==> src/rtl/fifo_rd_packer_pkg.sv <==
// Shared types and constants for the FIFO read packer.
package fifo_rd_packer_pkg;

  typedef enum logic [1:0] {
    FILL  = 2'd0,
    DRAIN = 2'd1,
    HOLD  = 2'd2
  } state_t;

  localparam int unsigned DEF_DATA_WIDTH = 8;
  localparam int unsigned DEF_PACK_RATIO = 4;

  // Counters must reach PACK_RATIO itself, hence one extra bit.
  function automatic int unsigned cnt_width(input int unsigned ratio);
    return $clog2(ratio) + 1;
  endfunction

endpackage

==> src/rtl/pack_out_slot.sv <==
// Valid/ready output holding register; a load wins over a same-edge pop.
// Optional lane-valid mask when PACKER_FLUSH_EN is defined.
module pack_out_slot #(
  parameter int unsigned WIDTH = 32
`ifdef PACKER_FLUSH_EN
  , parameter int unsigned KEEP_W = 4
`endif
) (
  input  logic              clk,
  input  logic              rst_n,
  input  logic              load,
  input  logic [WIDTH-1:0]  load_data,
`ifdef PACKER_FLUSH_EN
  input  logic [KEEP_W-1:0] load_keep,
  output logic [KEEP_W-1:0] m_keep,
`endif
  input  logic              m_ready,
  output logic              m_valid,
  output logic [WIDTH-1:0]  m_data
);

  always_ff @(posedge clk or negedge rst_n) begin
    if (!rst_n) begin
      m_valid <= 1'b0;
      m_data  <= '0;
`ifdef PACKER_FLUSH_EN
      m_keep  <= '0;
`endif
    end else if (load) begin
      m_valid <= 1'b1;
      m_data  <= load_data;
`ifdef PACKER_FLUSH_EN
      m_keep  <= load_keep;
`endif
    end else if (m_valid && m_ready) begin
      m_valid <= 1'b0;
    end
  end

endmodule

==> src/rtl/fifo_rd_packer.sv <==
// Drains a narrow FIFO and packs PACK_RATIO words into one valid/ready word.
// PACKER_FLUSH_EN adds flush/m_keep for emitting partial words.
module fifo_rd_packer
  import fifo_rd_packer_pkg::*;
#(
  parameter int unsigned DATA_WIDTH = DEF_DATA_WIDTH,
  parameter int unsigned PACK_RATIO = DEF_PACK_RATIO
) (
  input  logic                             clk,
  input  logic                             rst_n,
  input  logic                             fifo_empty,
  input  logic [DATA_WIDTH-1:0]            fifo_data,
  output logic                             fifo_rd_en,
`ifdef PACKER_FLUSH_EN
  input  logic                             flush,
  output logic [PACK_RATIO-1:0]            m_keep,
`endif
  output logic                             m_valid,
  input  logic                             m_ready,
  output logic [DATA_WIDTH*PACK_RATIO-1:0] m_data
);

  localparam int unsigned CW = cnt_width(PACK_RATIO);
  localparam logic [CW-1:0] FULL = CW'(PACK_RATIO);
  localparam logic [CW-1:0] LAST = CW'(PACK_RATIO - 1);

  state_t                               state;
  logic [CW-1:0]                        rd_issued;
  logic [CW-1:0]                        lanes_cap;
  logic                                 in_flight;
  logic [PACK_RATIO-1:0][DATA_WIDTH-1:0] acc;

  logic                                 slot_free;
  logic                                 flush_go;
  logic                                 load;
  logic [PACK_RATIO-1:0][DATA_WIDTH-1:0] acc_cap;
  logic [PACK_RATIO-1:0][DATA_WIDTH-1:0] load_data;
  logic [PACK_RATIO-1:0]                load_keep;

  // Read request, capture merge and slot-load decode.
  always_comb begin
    slot_free = !m_valid || m_ready;
    acc_cap   = acc;
    if (in_flight) begin
      for (int unsigned i = 0; i < PACK_RATIO; i++) begin
        if (CW'(i) == lanes_cap) acc_cap[i] = fifo_data;
      end
    end

`ifdef PACKER_FLUSH_EN
    flush_go = (state == FILL) && flush && (lanes_cap != '0) && !in_flight && slot_free;
`else
    flush_go = 1'b0;
`endif

    fifo_rd_en = rst_n && !fifo_empty && (rd_issued < FULL) && (state != HOLD) && !flush_go;

    load = flush_go
        || ((state == DRAIN) && in_flight && slot_free)
        || ((state == HOLD) && slot_free);

    load_data = acc_cap;
    load_keep = '1;
    if (flush_go) begin
      for (int unsigned i = 0; i < PACK_RATIO; i++) begin
        if (CW'(i) >= lanes_cap) begin
          load_data[i] = '0;
          load_keep[i] = 1'b0;
        end
      end
    end
  end

  always_ff @(posedge clk or negedge rst_n) begin
    if (!rst_n) begin
      state     <= FILL;
      rd_issued <= '0;
      lanes_cap <= '0;
      in_flight <= 1'b0;
      acc       <= '0;
    end else begin
      in_flight <= fifo_rd_en;
      if (fifo_rd_en) rd_issued <= rd_issued + CW'(1);
      if (in_flight) begin
        acc       <= acc_cap;
        lanes_cap <= lanes_cap + CW'(1);
      end

      case (state)
        FILL: begin
          if (flush_go) begin
            rd_issued <= '0;
            lanes_cap <= '0;
          end else if (fifo_rd_en && (rd_issued == LAST)) begin
            state <= DRAIN;
          end
        end
        DRAIN: begin
          if (in_flight) begin
            if (slot_free) begin
              rd_issued <= '0;
              lanes_cap <= '0;
              state     <= FILL;
            end else begin
              state <= HOLD;
            end
          end
        end
        HOLD: begin
          if (slot_free) begin
            rd_issued <= '0;
            lanes_cap <= '0;
            state     <= FILL;
          end
        end
        default: state <= FILL;
      endcase
    end
  end

  pack_out_slot #(
    .WIDTH (DATA_WIDTH * PACK_RATIO)
`ifdef PACKER_FLUSH_EN
    , .KEEP_W (PACK_RATIO)
`endif
  ) u_slot (
    .clk       (clk),
    .rst_n     (rst_n),
    .load      (load),
    .load_data (load_data),
`ifdef PACKER_FLUSH_EN
    .load_keep (load_keep),
    .m_keep    (m_keep),
`endif
    .m_ready   (m_ready),
    .m_valid   (m_valid),
    .m_data    (m_data)
  );

endmodule

==> config.mk <==
export PLATFORM = ihp-sg13g2
export DESIGN_NAME = fifo_rd_packer
export DESIGN_NICKNAME = d
export VERILOG_FILES = /design/src/rtl/fifo_rd_packer_pkg.sv /design/src/rtl/pack_out_slot.sv /design/src/rtl/fifo_rd_packer.sv
export SDC_FILE = /design/constraint.sdc
export NUM_CORES = 1
export LEC_CHECK = 0
export BUFFER_PORTS_ARGS = -buffer_cell sg13g2_buf_4
export CORE_MARGIN = 20
export CORE_UTILIZATION = 50
export CTS_CLUSTER_SIZE = 6
export DETAILED_ROUTE_END_ITERATION = 6
export PLACE_DENSITY = 0.77
export SLEW_MARGIN = 20
export SYNTH_ARGS = -nofsm -noshare
export SYNTH_HDL_FRONTEND = slang
export SYNTH_SLANG_ARGS = --single-unit
==> constraint.sdc <==
create_clock -name clk -period 1.1 [get_ports clk]
set_clock_uncertainty 0.1 [all_clocks]
set_input_delay 0.11 -clock clk [delete_from_list [all_inputs] [get_ports clk]]
set_output_delay 0.11 -clock clk [all_outputs]
set_load 0.02 [all_outputs]
# --- Word level (Yosys, flattened, before mapping) ---
# Index checks and enable logic that the tools add are counted.
classes:
  n_addsub: 2
  magnitude_cmp: 1
  n_reduce_logical: 16
  eq_ne: 10
  n_mux: 20
op_table:
  columns: ["op", "count"]
  rows:
  - ["$mux W32", 1]
  - ["$mux W8", 4]
  - ["$mux W3", 6]
  - ["$pmux W3 S2", 2]
  - ["$logic_and A1 B1 Y1", 8]
  - ["$mux W2", 4]
  - ["$ne A2 B2 Y1 const B", 4]
  - ["$add A3 B1 Y3 const B", 2]
  - ["$eq A2 B3 Y1 const A", 2]
  - ["$pmux W2 S3", 1]
  - ["$eq A1 B3 Y1 const A", 1]
  - ["$eq A3 B2 Y1 const B", 1]
  - ["$logic_not A3 Y1", 1]
  - ["$lt A3 B3 Y1 const B", 1]
  - ["$reduce_and A3 Y1", 1]
  - ["$eq A2 B1 Y1 const B", 1]
  - ["$eq A2 B2 Y1 const B", 1]
  - ["$logic_not A1 Y1", 2]
  - ["$logic_not A2 Y1", 1]
  - ["$logic_or A1 B1 Y1", 2]
  - ["$mux W1", 2]
  - ["$reduce_bool A2 Y1", 1]
totals:
  register_bits: 74
  inputBits: 12
  wordCells: 59
  output_inout_bits: 34

# --- Longest topological paths before layout ---
# Gate-level depths: netlist of the first run.
depth:
  ltp_word: 8
  depth_mapped: 6
  ltp_nobuf: 4

# --- Modules after synthesis ---
# Synthesis of the first run repeated with hierarchy kept, for this count alone.
hier_totals:
  hier_cells: 221
  hier_area_um2: 6049.2
modules_own_cells:
  columns: ["mod", "area_each_um2", "seq_area_each_um2", "n_inst", "cells_per_inst"]
  rows:
  - ["fifo_rd_packer", 3646.9, 2008.5, 1, 150]
  - ["pack_out_slot", 2402.3, 1616.6, 1, 71]

# --- Least setup slack after synthesis of the first run ---
# No wires, ideal clock.
synth_timing:
  path_type: "reg2reg"
  from: "register in_flight"
  to: "register u_slot.m_data[24]"
  path_buffers: 0
  setup_ns: 0.122
  period_less_slack_ns: 1.113
  stages_incl_launch_ff: 5
  t_arrival_ns: 0.891
  required_ns: 0.878
  slack_ns: -0.013
  cell_sequence: "dfrbpq_1 nand3_1 nor2_2 mux2_2 mux2_1"
synth_between:
  elab_chain_len: 3
  word_cells_on_any_way: 4
  cone_classes: "mux (1); reduce/logical (3)"
synth_lines:
  columns: ["item", "line", "rtl"]
  rows:
  - ["from (decl)", "fifo_rd_packer.sv:30", "logic in_flight;"]
  - ["from (signal assigned)", "fifo_rd_packer.sv:82", "in_flight <= fifo_rd_en;"]
  - ["$logic_and A1 B1 Y1 (2 in series)", "fifo_rd_packer.sv:59", "|| ((state == DRAIN) && in_flight && slot_free)"]
  - ["$logic_or A1 B1 Y1", "fifo_rd_packer.sv:60", "|| ((state == HOLD) && slot_free);"]
  - ["to (signal assigned)", "pack_out_slot.sv:31", "m_data <= load_data;"]
  - ["to (decl)", "pack_out_slot.sv:19", "output logic [WIDTH-1:0] m_data"]
# Several ways; a longest one is shown, not always the timed one.
# A chain may end at the register's enable or synchronous reset.

# --- Worst setup path after layout of the first run ---
layout_timing:
  from: "register state[0]"
  to: "register u_slot.m_data[30]"
layout_between:
  elab_chain_len: 4
  word_cells_on_any_way: 6
  cone_classes: "eq/ne (2); reduce/logical (4)"
layout_lines:
  columns: ["item", "line", "rtl"]
  rows:
  - ["from (decl)", "fifo_rd_packer.sv:27", "state_t state;"]
  - ["from (signal assigned)", "fifo_rd_packer.sv:76", "state <= FILL;"]
  - ["from (signal assigned)", "fifo_rd_packer.sv:95", "state <= DRAIN;"]
  - ["from (signal assigned)", "fifo_rd_packer.sv:103", "state <= FILL;"]
  - ["$eq A2 B1 Y1", "fifo_rd_packer.sv:59", null]
  - ["$logic_and A1 B1 Y1 (2 in series)", "fifo_rd_packer.sv:59", null]
  - ["$logic_or A1 B1 Y1 *", "fifo_rd_packer.sv:60", null]
# Mark *: on every way between the ends. The rest lies on a longest branch, timed or not.

==> results of run 1 <==
[cell families (layout without fill, tap and decap cells)]
kind of cell	after synthesis	in the layout	synth area share, %
flops	74	74	67.78
mux	64	64	21.98
simple gates	32	32	5.529
compound gates	9	9	1.763
buf+inv	8	138	2.408
xor+xnor	2	2	0.5427
[metal layers]
metal,routed length [um],up-vias
Metal5,0,-
Metal4,43,0
Metal3,3793,10
Metal2,4943,776
Metal1,-,972
[Yosys cell counts, drive strengths merged]
cell | instances | share of area (%)
mux2 | 64 | 22
nor2 | 8 | 1.3
nor2b | 8 | 1.5
xor2 | 1 | 0.27
nand2 | 5 | 0.75
buf | 6 | 2.2
dfrbpq | 74 | 68
a21oi | 5 | 0.95
inv | 2 | 0.20
nand3 | 4 | 0.68
a22oi | 1 | 0.20
nor3 | 1 | 0.17
xnor2 | 1 | 0.27
or2 | 1 | 0.17
o21ai | 2 | 0.34
nand3b | 1 | 0.24
nand2b | 3 | 0.51
and3 | 1 | 0.24
a221oi | 1 | 0.27
[state kept, by name (all words and copies together) (netlist names)]
register and count:
rd_issued 3, lanes_cap 3, in_flight 1, u_slot.m_valid 1, acc 32, u_slot.m_data 32, state 2
[per-stage QoR]
step / TNS [ns] / hold slack, ns / area (um^2) / instances / utilization, %
floorplan: 0 / 0.1070 / 5351 / 189 / -
global placement: 0 / 0.1951 / 6247 / 261 / 61.59
detailed placement: -0.001671 / 0.1978 / 6247 / 261 / 61.59
CTS: -0.08014 / 0.03804 / 6967 / 308 / 68.69
global route: -3.545 / 0.05572 / 7194 / 319 / 70.93
finish: -1.967 / 0.04310 / 7194 / 319 / 70.93
[final cells by class]
type	count	area, um^2
inverter	2	12.70
clock buffer	26	457.2
fill	395	2948
multi-input combinational	107	1602
timing repair buffer	104	1459
sequential	74	3631
clock inverter	6	32.66
[where the power goes]
group          switching [W]  internal [W]
Sequential          0.000367       0.00536
Combinational       0.000971       0.00146
Clock               0.000723       0.00120
[worst max-delay path, delay by kind of cell, from the launching register on]
family | cells | cell delay (ns)
AOI/OAI and AO/OA | 1 | 0.09
buffers and inverters | 3 | 0.29
DFF | 1 | 0.19
muxes | 1 | 0.16
and+or+nand+nor | 2 | 0.24
[what timing repair did]
item | in CTS | in global routing
resized for setup | 6 | 12
setup buffers | 4 | 11
pin swaps | 3 | 5
hold endpoints to repair | 45 | 0
hold buffers | 11 | 0
setup endpoints to repair | 20 | 25
[final timing paths]
| check | depth (start not counted) | slack, ns | endpoint |
|---|---|---|---|
| max | 7 | -0.09 | u_slot.m_data[30] |
| min | 5 | 0.04 | in_flight |
| max reg2reg | 7 | -0.09 | u_slot.m_data[30] |
| min reg2reg | 2 | 0.21 | rd_issued[0] |
| max in group asynchronous | 3 | 0.53 | acc[22] |
| min in group asynchronous | 2 | 0.07 | rd_issued[0] |
[cells in the final DEF, fill, tap and decap left out, drive strengths merged, types with 3 or more instances in the layout]
cell / instances
nand2: 5
a21oi: 5
nor2: 8
dlygate4sd3: 11
dfrbpq: 74
mux2: 64
nand3: 4
buf: 119
nand2b: 3
nor2b: 8
inv: 8
==> key figures, run 1 <==
STA
  – Unrepaired setup endpoints after global routing: yes
  – Post-layout minimum cycle time: 1.189 ns
  – Pins Over Slew Limit: 0
  – Setup violations, final: 34
  – Max Fclk: 841.0 MHz
  – Fin. Hold Viols: 0
  – Worst slew pin tran: 0.2212 ns
  – Setup WS post-layout: -0.08901 ns
  – Slew headroom: 91.18%
  – Max-fanout violation count: 1
  – Final period util: 108.1%

CTS
  – Deepest clock path buffer count: 2
  – Clock Latency Late Sink: 0.33 ns
  – Number of CTS-inserted buffers: 17
  – Root buf cell: buf_4
  – Htree depth: 4
  – CTS tree: built
  – CTS clk-pin slew, worst paths: 0.03 ns
  – Clk sinks: 74

Drt
  – TritonRoute pass-1 iters: 4
  – Routed length per placed instance: 27.52 um
  – DRC violations left: 0
  – DRT iter0 DRCs: 75
  – Drt total wl: 8780 um
  – Via density: 5.511
  – Vias: 1758
  – Post-route ant nets: 0

Place
  – Post-DP HPWL: 6272 um
  – Number of buffers added on ports: 45
  – DP Worst Slack: -0.001106 ns
  – GPL Wtd Cong: 0.4834

Min path
  – Min-delay worst type: input port to register
  – Hold Startpoint: rst_n

Logic synthesis
  – Register area share after synthesis: 67.78%
  – Mapped Area: 5349 um^2
  – Ys Warns: 1
  – Mean post-synth cell area: 28.30 um^2
  – Mapped Nets: 201
  – Mapped Cells: 189
  – Yosys cell types: 26
  – FF+latch count, synth: 74

Global routing
  – Global Route Usage Sum: 5.983%
  – Grt total ovfl: 0
  – Metal4 global-route usage: 0%
  – Metal2 usage: 14.80%
  – GR peak layer: Metal2
  – First-pass GRT wire length: 12930 um
  – Vias in the first global route: 1955
  – Initial antenna violation count: 0
  – Pin count of the biggest net entering global routing: 17
  – Metal3 Use GR: 9.709%

Floorplan
  – Num ports: 46
  – # rows: 26
  – Initial Utilization: 52.74%
  – Die width: 143.4 um
  – Die area: 20570 um^2
  – Die height: 143.4 um
  – Core area: 10140 um^2
  – Tap cells: 0

Flow run
  – # Max-Cap Violations: 0

Setup path
  – Worst setup EP type: register
  – Critical register-to-register path startpoint: state[0]
  – Maximum fanout along the worst path: 6
  – WS Path Type: register to register
  – CP max stage delay: 0.19 ns
  – Cell chain of the critical path: buf_1, nor2b_2, a21oi_2, nor2_2, buf_8, buf_1, mux2_1
  – Crit path DAT: 1.30 ns
  – Critical path's slowest cell: dfrbpq_2
  – Origin of the worst setup path: state[0]
  – Data required time of the critical path: 1.21 ns
  – Startpoint Class: register
  – Crit-path most repeated cell: buf_1

Power and ir drop
  – PD cells: 1401 nW/um^2
  – Max IR drop VDD: 9.706 mV
  – Leakage: 258.0 nW
  – Total Power: 0.01008 W

Status
  – Failing checks: max-fanout violations, negative setup slack
  – Status: complete, but fails checks

Final layout
  – Share of cells above drive strength 1: 30.72%
  – # diodes: 0
  – Area growth syn-to-layout: 34.50%
  – Nets: 318
(Power assumes the default switching activity.)
==> inputs of run 2 (changes only) <==
--- a/config.mk
+++ b/config.mk
@@ -8,9 +8,11 @@
 export BUFFER_PORTS_ARGS = -buffer_cell sg13g2_buf_4
 export CORE_MARGIN = 20
 export CORE_UTILIZATION = 50
+export CTS_CLUSTER_DIAMETER = 150
 export CTS_CLUSTER_SIZE = 6
 export DETAILED_ROUTE_END_ITERATION = 6
 export PLACE_DENSITY = 0.77
+export SETUP_SLACK_MARGIN = 0.1
 export SLEW_MARGIN = 20
 export SYNTH_ARGS = -nofsm -noshare
 export SYNTH_HDL_FRONTEND = slang
==> run 2 against run 1 <==
- hold slack got worse by 0.015 ns
- sequential power barely moved
- the flow still finishes with violations (max-fanout violations, negative setup slack)
- combinational power rose by 2%
- clock power barely moved
- critical path depth rose by 2
- register-to-register slack got worse by 0.03 ns
- core utilization rose by 1.2 points
- global-route usage rose by 0.50 points
- final area rose by 1.6%
- cell count rose by 4.1%
==> key figures, run 2 (synthesis results as in run 1) <==
STA
  – Post-layout minimum cycle time: 1.221 ns (was 1.189 ns)
  – Max-fanout violation count: 1 (unchanged)
  – Pins Over Slew Limit: 0 (unchanged)
  – Setup WS post-layout: -0.1206 ns (was -0.08901 ns)
  – Unrepaired setup endpoints after global routing: yes (unchanged)
  – Setup violations, final: 39 (was 34)
  – Max Fclk: 819.2 MHz (was 841.0 MHz)
  – Final period util: 111.0% (was 108.1%)
  – Slew headroom: 90.72% (was 91.18%)
  – Fin. Hold Viols: 0 (unchanged)
  – Hold slack: 0.02833 ns (was 0.04310 ns)
  – Worst slew pin tran: 0.2327 ns (was 0.2212 ns)

Drt
  – Metal3 wire length: 3818 um (was 3793 um)
  – Via density: 5.714 (was 5.511)
  – DRC violations left: 0 (unchanged)
  – Vias: 1897 (was 1758)
  – Routed length per placed instance: 27.58 um (was 27.52 um)
  – Drt total wl: 9157 um (was 8780 um)
  – Routed wl Metal4: 133 um (was 43 um)
  – Wl on Metal2: 5204 um (was 4943 um)
  – TritonRoute pass-1 iters: 4 (unchanged)
  – Post-route ant nets: 0 (unchanged)
  – DRT iter0 DRCs: 113 (was 75)

Global routing
  – Initial antenna violation count: 0 (unchanged)
  – Vias in the first global route: 2078 (was 1955)
  – Pin count of the biggest net entering global routing: 17 (unchanged)
  – Global Route Usage Sum: 6.482% (was 5.983%)
  – First-pass GRT wire length: 14100 um (was 12930 um)
  – Grt total ovfl: 0 (unchanged)

Floorplan
  – Die height: 143.4 um (unchanged)
  – Die area: 20570 um^2 (unchanged)
  – Die width: 143.4 um (unchanged)
  – Tap cells: 0 (unchanged)
  – Core area: 10140 um^2 (unchanged)
  – Num ports: 46 (unchanged)
  – Initial Utilization: 52.74% (unchanged)
  – # rows: 26 (unchanged)

Setup path
  – R2R Setup Slk: -0.12 ns (was -0.09 ns)
  – Worst setup EP type: register (unchanged)
  – Data required time of the critical path: 1.18 ns (was 1.21 ns)
  – WS Path Type: register to register (unchanged)
  – Crit path DAT: 1.30 ns (about the same)
  – Startpoint Class: register (unchanged)
  – Maximum fanout along the worst path: 2 (was 6)

CTS
  – Number of CTS-inserted buffers: 17 (unchanged)
  – Clock Latency Late Sink: 0.33 ns (about the same)
  – CTS clk-pin slew, worst paths: 0.03 ns (about the same)
  – Root buf cell: buf_4 (unchanged)
  – Deepest clock path buffer count: 2 (unchanged)
  – CTS tree: built (unchanged)
  – Htree depth: 4 (unchanged)
  – Clk sinks: 74 (unchanged)

Final layout
  – Area growth syn-to-layout: 36.70% (was 34.50%)
  – Nets: 331 (was 318)
  – Most common cell after layout, fill and taps aside: dfrbpq_1 (unchanged)
  – Share of cells above drive strength 1: 30.72% (about the same)
  – # diodes: 0 (unchanged)
  – Final cell count without fillers: 332 (was 319)
  – Fill count: 416 (was 395)
  – Most frequent cells in the layout: dfrbpq_1 (70), mux2_1 (56), buf_1 (56) (was dfrbpq_1 (71), mux2_1 (56), buf_4 (49))
  – Biggest regs: acc: 32 flops, u_slot.m_data: 32 flops (unchanged)

Status
  – Failing checks: max-fanout violations, negative setup slack (unchanged)
  – Status: complete, but fails checks (unchanged)

Flow run
  – # Max-Cap Violations: 0 (unchanged)

Place
  – DP Worst Slack: 0.004794 ns (was -0.001106 ns)
  – Post-DP HPWL: 6182 um (was 6272 um)
  – Placed Instances: 258 (was 261)
  – GPL Wtd Cong: 0.4881 (was 0.4834)
  – Number of buffers added on ports: 45 (unchanged)

Power and ir drop
  – Max IR drop VDD: 7.609 mV (was 9.706 mV)
  – Seq pwr share: 56.4% (was 56.8%)
  – Comb pwr share: 24.4% (was 24.1%)
  – Sw power: 0.002101 W (was 0.002061 W)
  – Leakage: 246.3 nW (was 258.0 nW)
  – PD cells: 1390 nW/um^2 (was 1401 nW/um^2)
  – Clock share of power: 19.1% (about the same)
  – Internal: 0.008064 W (was 0.008021 W)
  – Sw frac: 20.67% (was 20.44%)

Min path
  – Min-delay worst type: input port to asynchronous set/reset pin (was input port to register)
-- run 2: changes by cell type in the layout (fill, tap and decap cells not counted), sizes merged --
| cell | change |
|---|---|
| dlygate4sd3 | -2 |
| buf | +15 |
-- run 2: critical path, cell delays in order, from the launching register on --
cell      delay (ns)
dfrbpq_2        0.20
buf_8           0.07
nand2b_1        0.08
nand2_1         0.05
or2_1           0.13
buf_1           0.08
buf_1           0.07
buf_1           0.07
buf_1           0.08
a221oi_1        0.14
-- run 2: power groups by stage --
stage          clock, W  combinational [W]  sequential (W)
2_1_floorplan         0            0.00104         0.00598
3_3_place_gp          0            0.00225         0.00577
3_5_place_dp          0            0.00228         0.00578
4_1_cts         0.00197            0.00246         0.00576
5_1_grt         0.00208            0.00267         0.00584
6_report        0.00194            0.00248         0.00574
-- run 2: worst paths after layout --
path,cells past startpoint,end,startpoint
setup / recovery,9,rd_issued[0],state[0]
hold / removal,2,u_slot.m_data[22],rst_n
setup reg to reg,9,rd_issued[0],state[0]
hold reg to reg,2,rd_issued[2],rd_issued[2]
max in group asynchronous,3,u_slot.m_data[16],rst_n
min in group clk,5,rd_issued[2],fifo_empty
-- run 2: area by class of cell --
type | count | area, um^2 | share of cell area, %
Clock buffer | 26 | 457.2 | 6.253
Clock inverter | 6 | 32.66 | 0.4467
Inverter | 2 | 12.70 | 0.1737
Multi-Input combinational cell | 107 | 1609 | 22.01
Sequential cell | 74 | 3632 | 49.68
Timing Repair Buffer | 117 | 1568 | 21.44
-- run 2: repair_timing --
item,4_1_cts,5_1_grt
hold endpoints to repair,43,0
setup buffers,28,5
hold buffers,9,0
cloned,0,0
endpoints found under the setup margin,34,45
pin swaps,5,9
resized for setup,17,8
-- run 2: per-layer routing --
layer   share of wire [%]  up-vias  GRT usage [%]
Metal5                  0        -              0
Metal2                 57      875          16.46
Metal1                  -     1002              -
Metal4                1.5        0         0.2759
Metal3                 42       20          9.989
-- run 2: metrics by stage --
| stage | power [W] | instance area (um^2) | setup TNS [ns] | util (%) |
|---|---|---|---|---|
| floorplan | 0.007021 | 5420 | 0 | - |
| global placement | 0.008017 | 6214 | 0 | 61.27 |
| detailed placement | 0.008062 | 6214 | 0 | 61.27 |
| global route | 0.01060 | 7312 | -3.543 | 72.09 |
| finish | 0.01017 | 7312 | -1.459 | 72.09 |
| CTS | 0.01018 | 7234 | -1.852 | 71.32 |
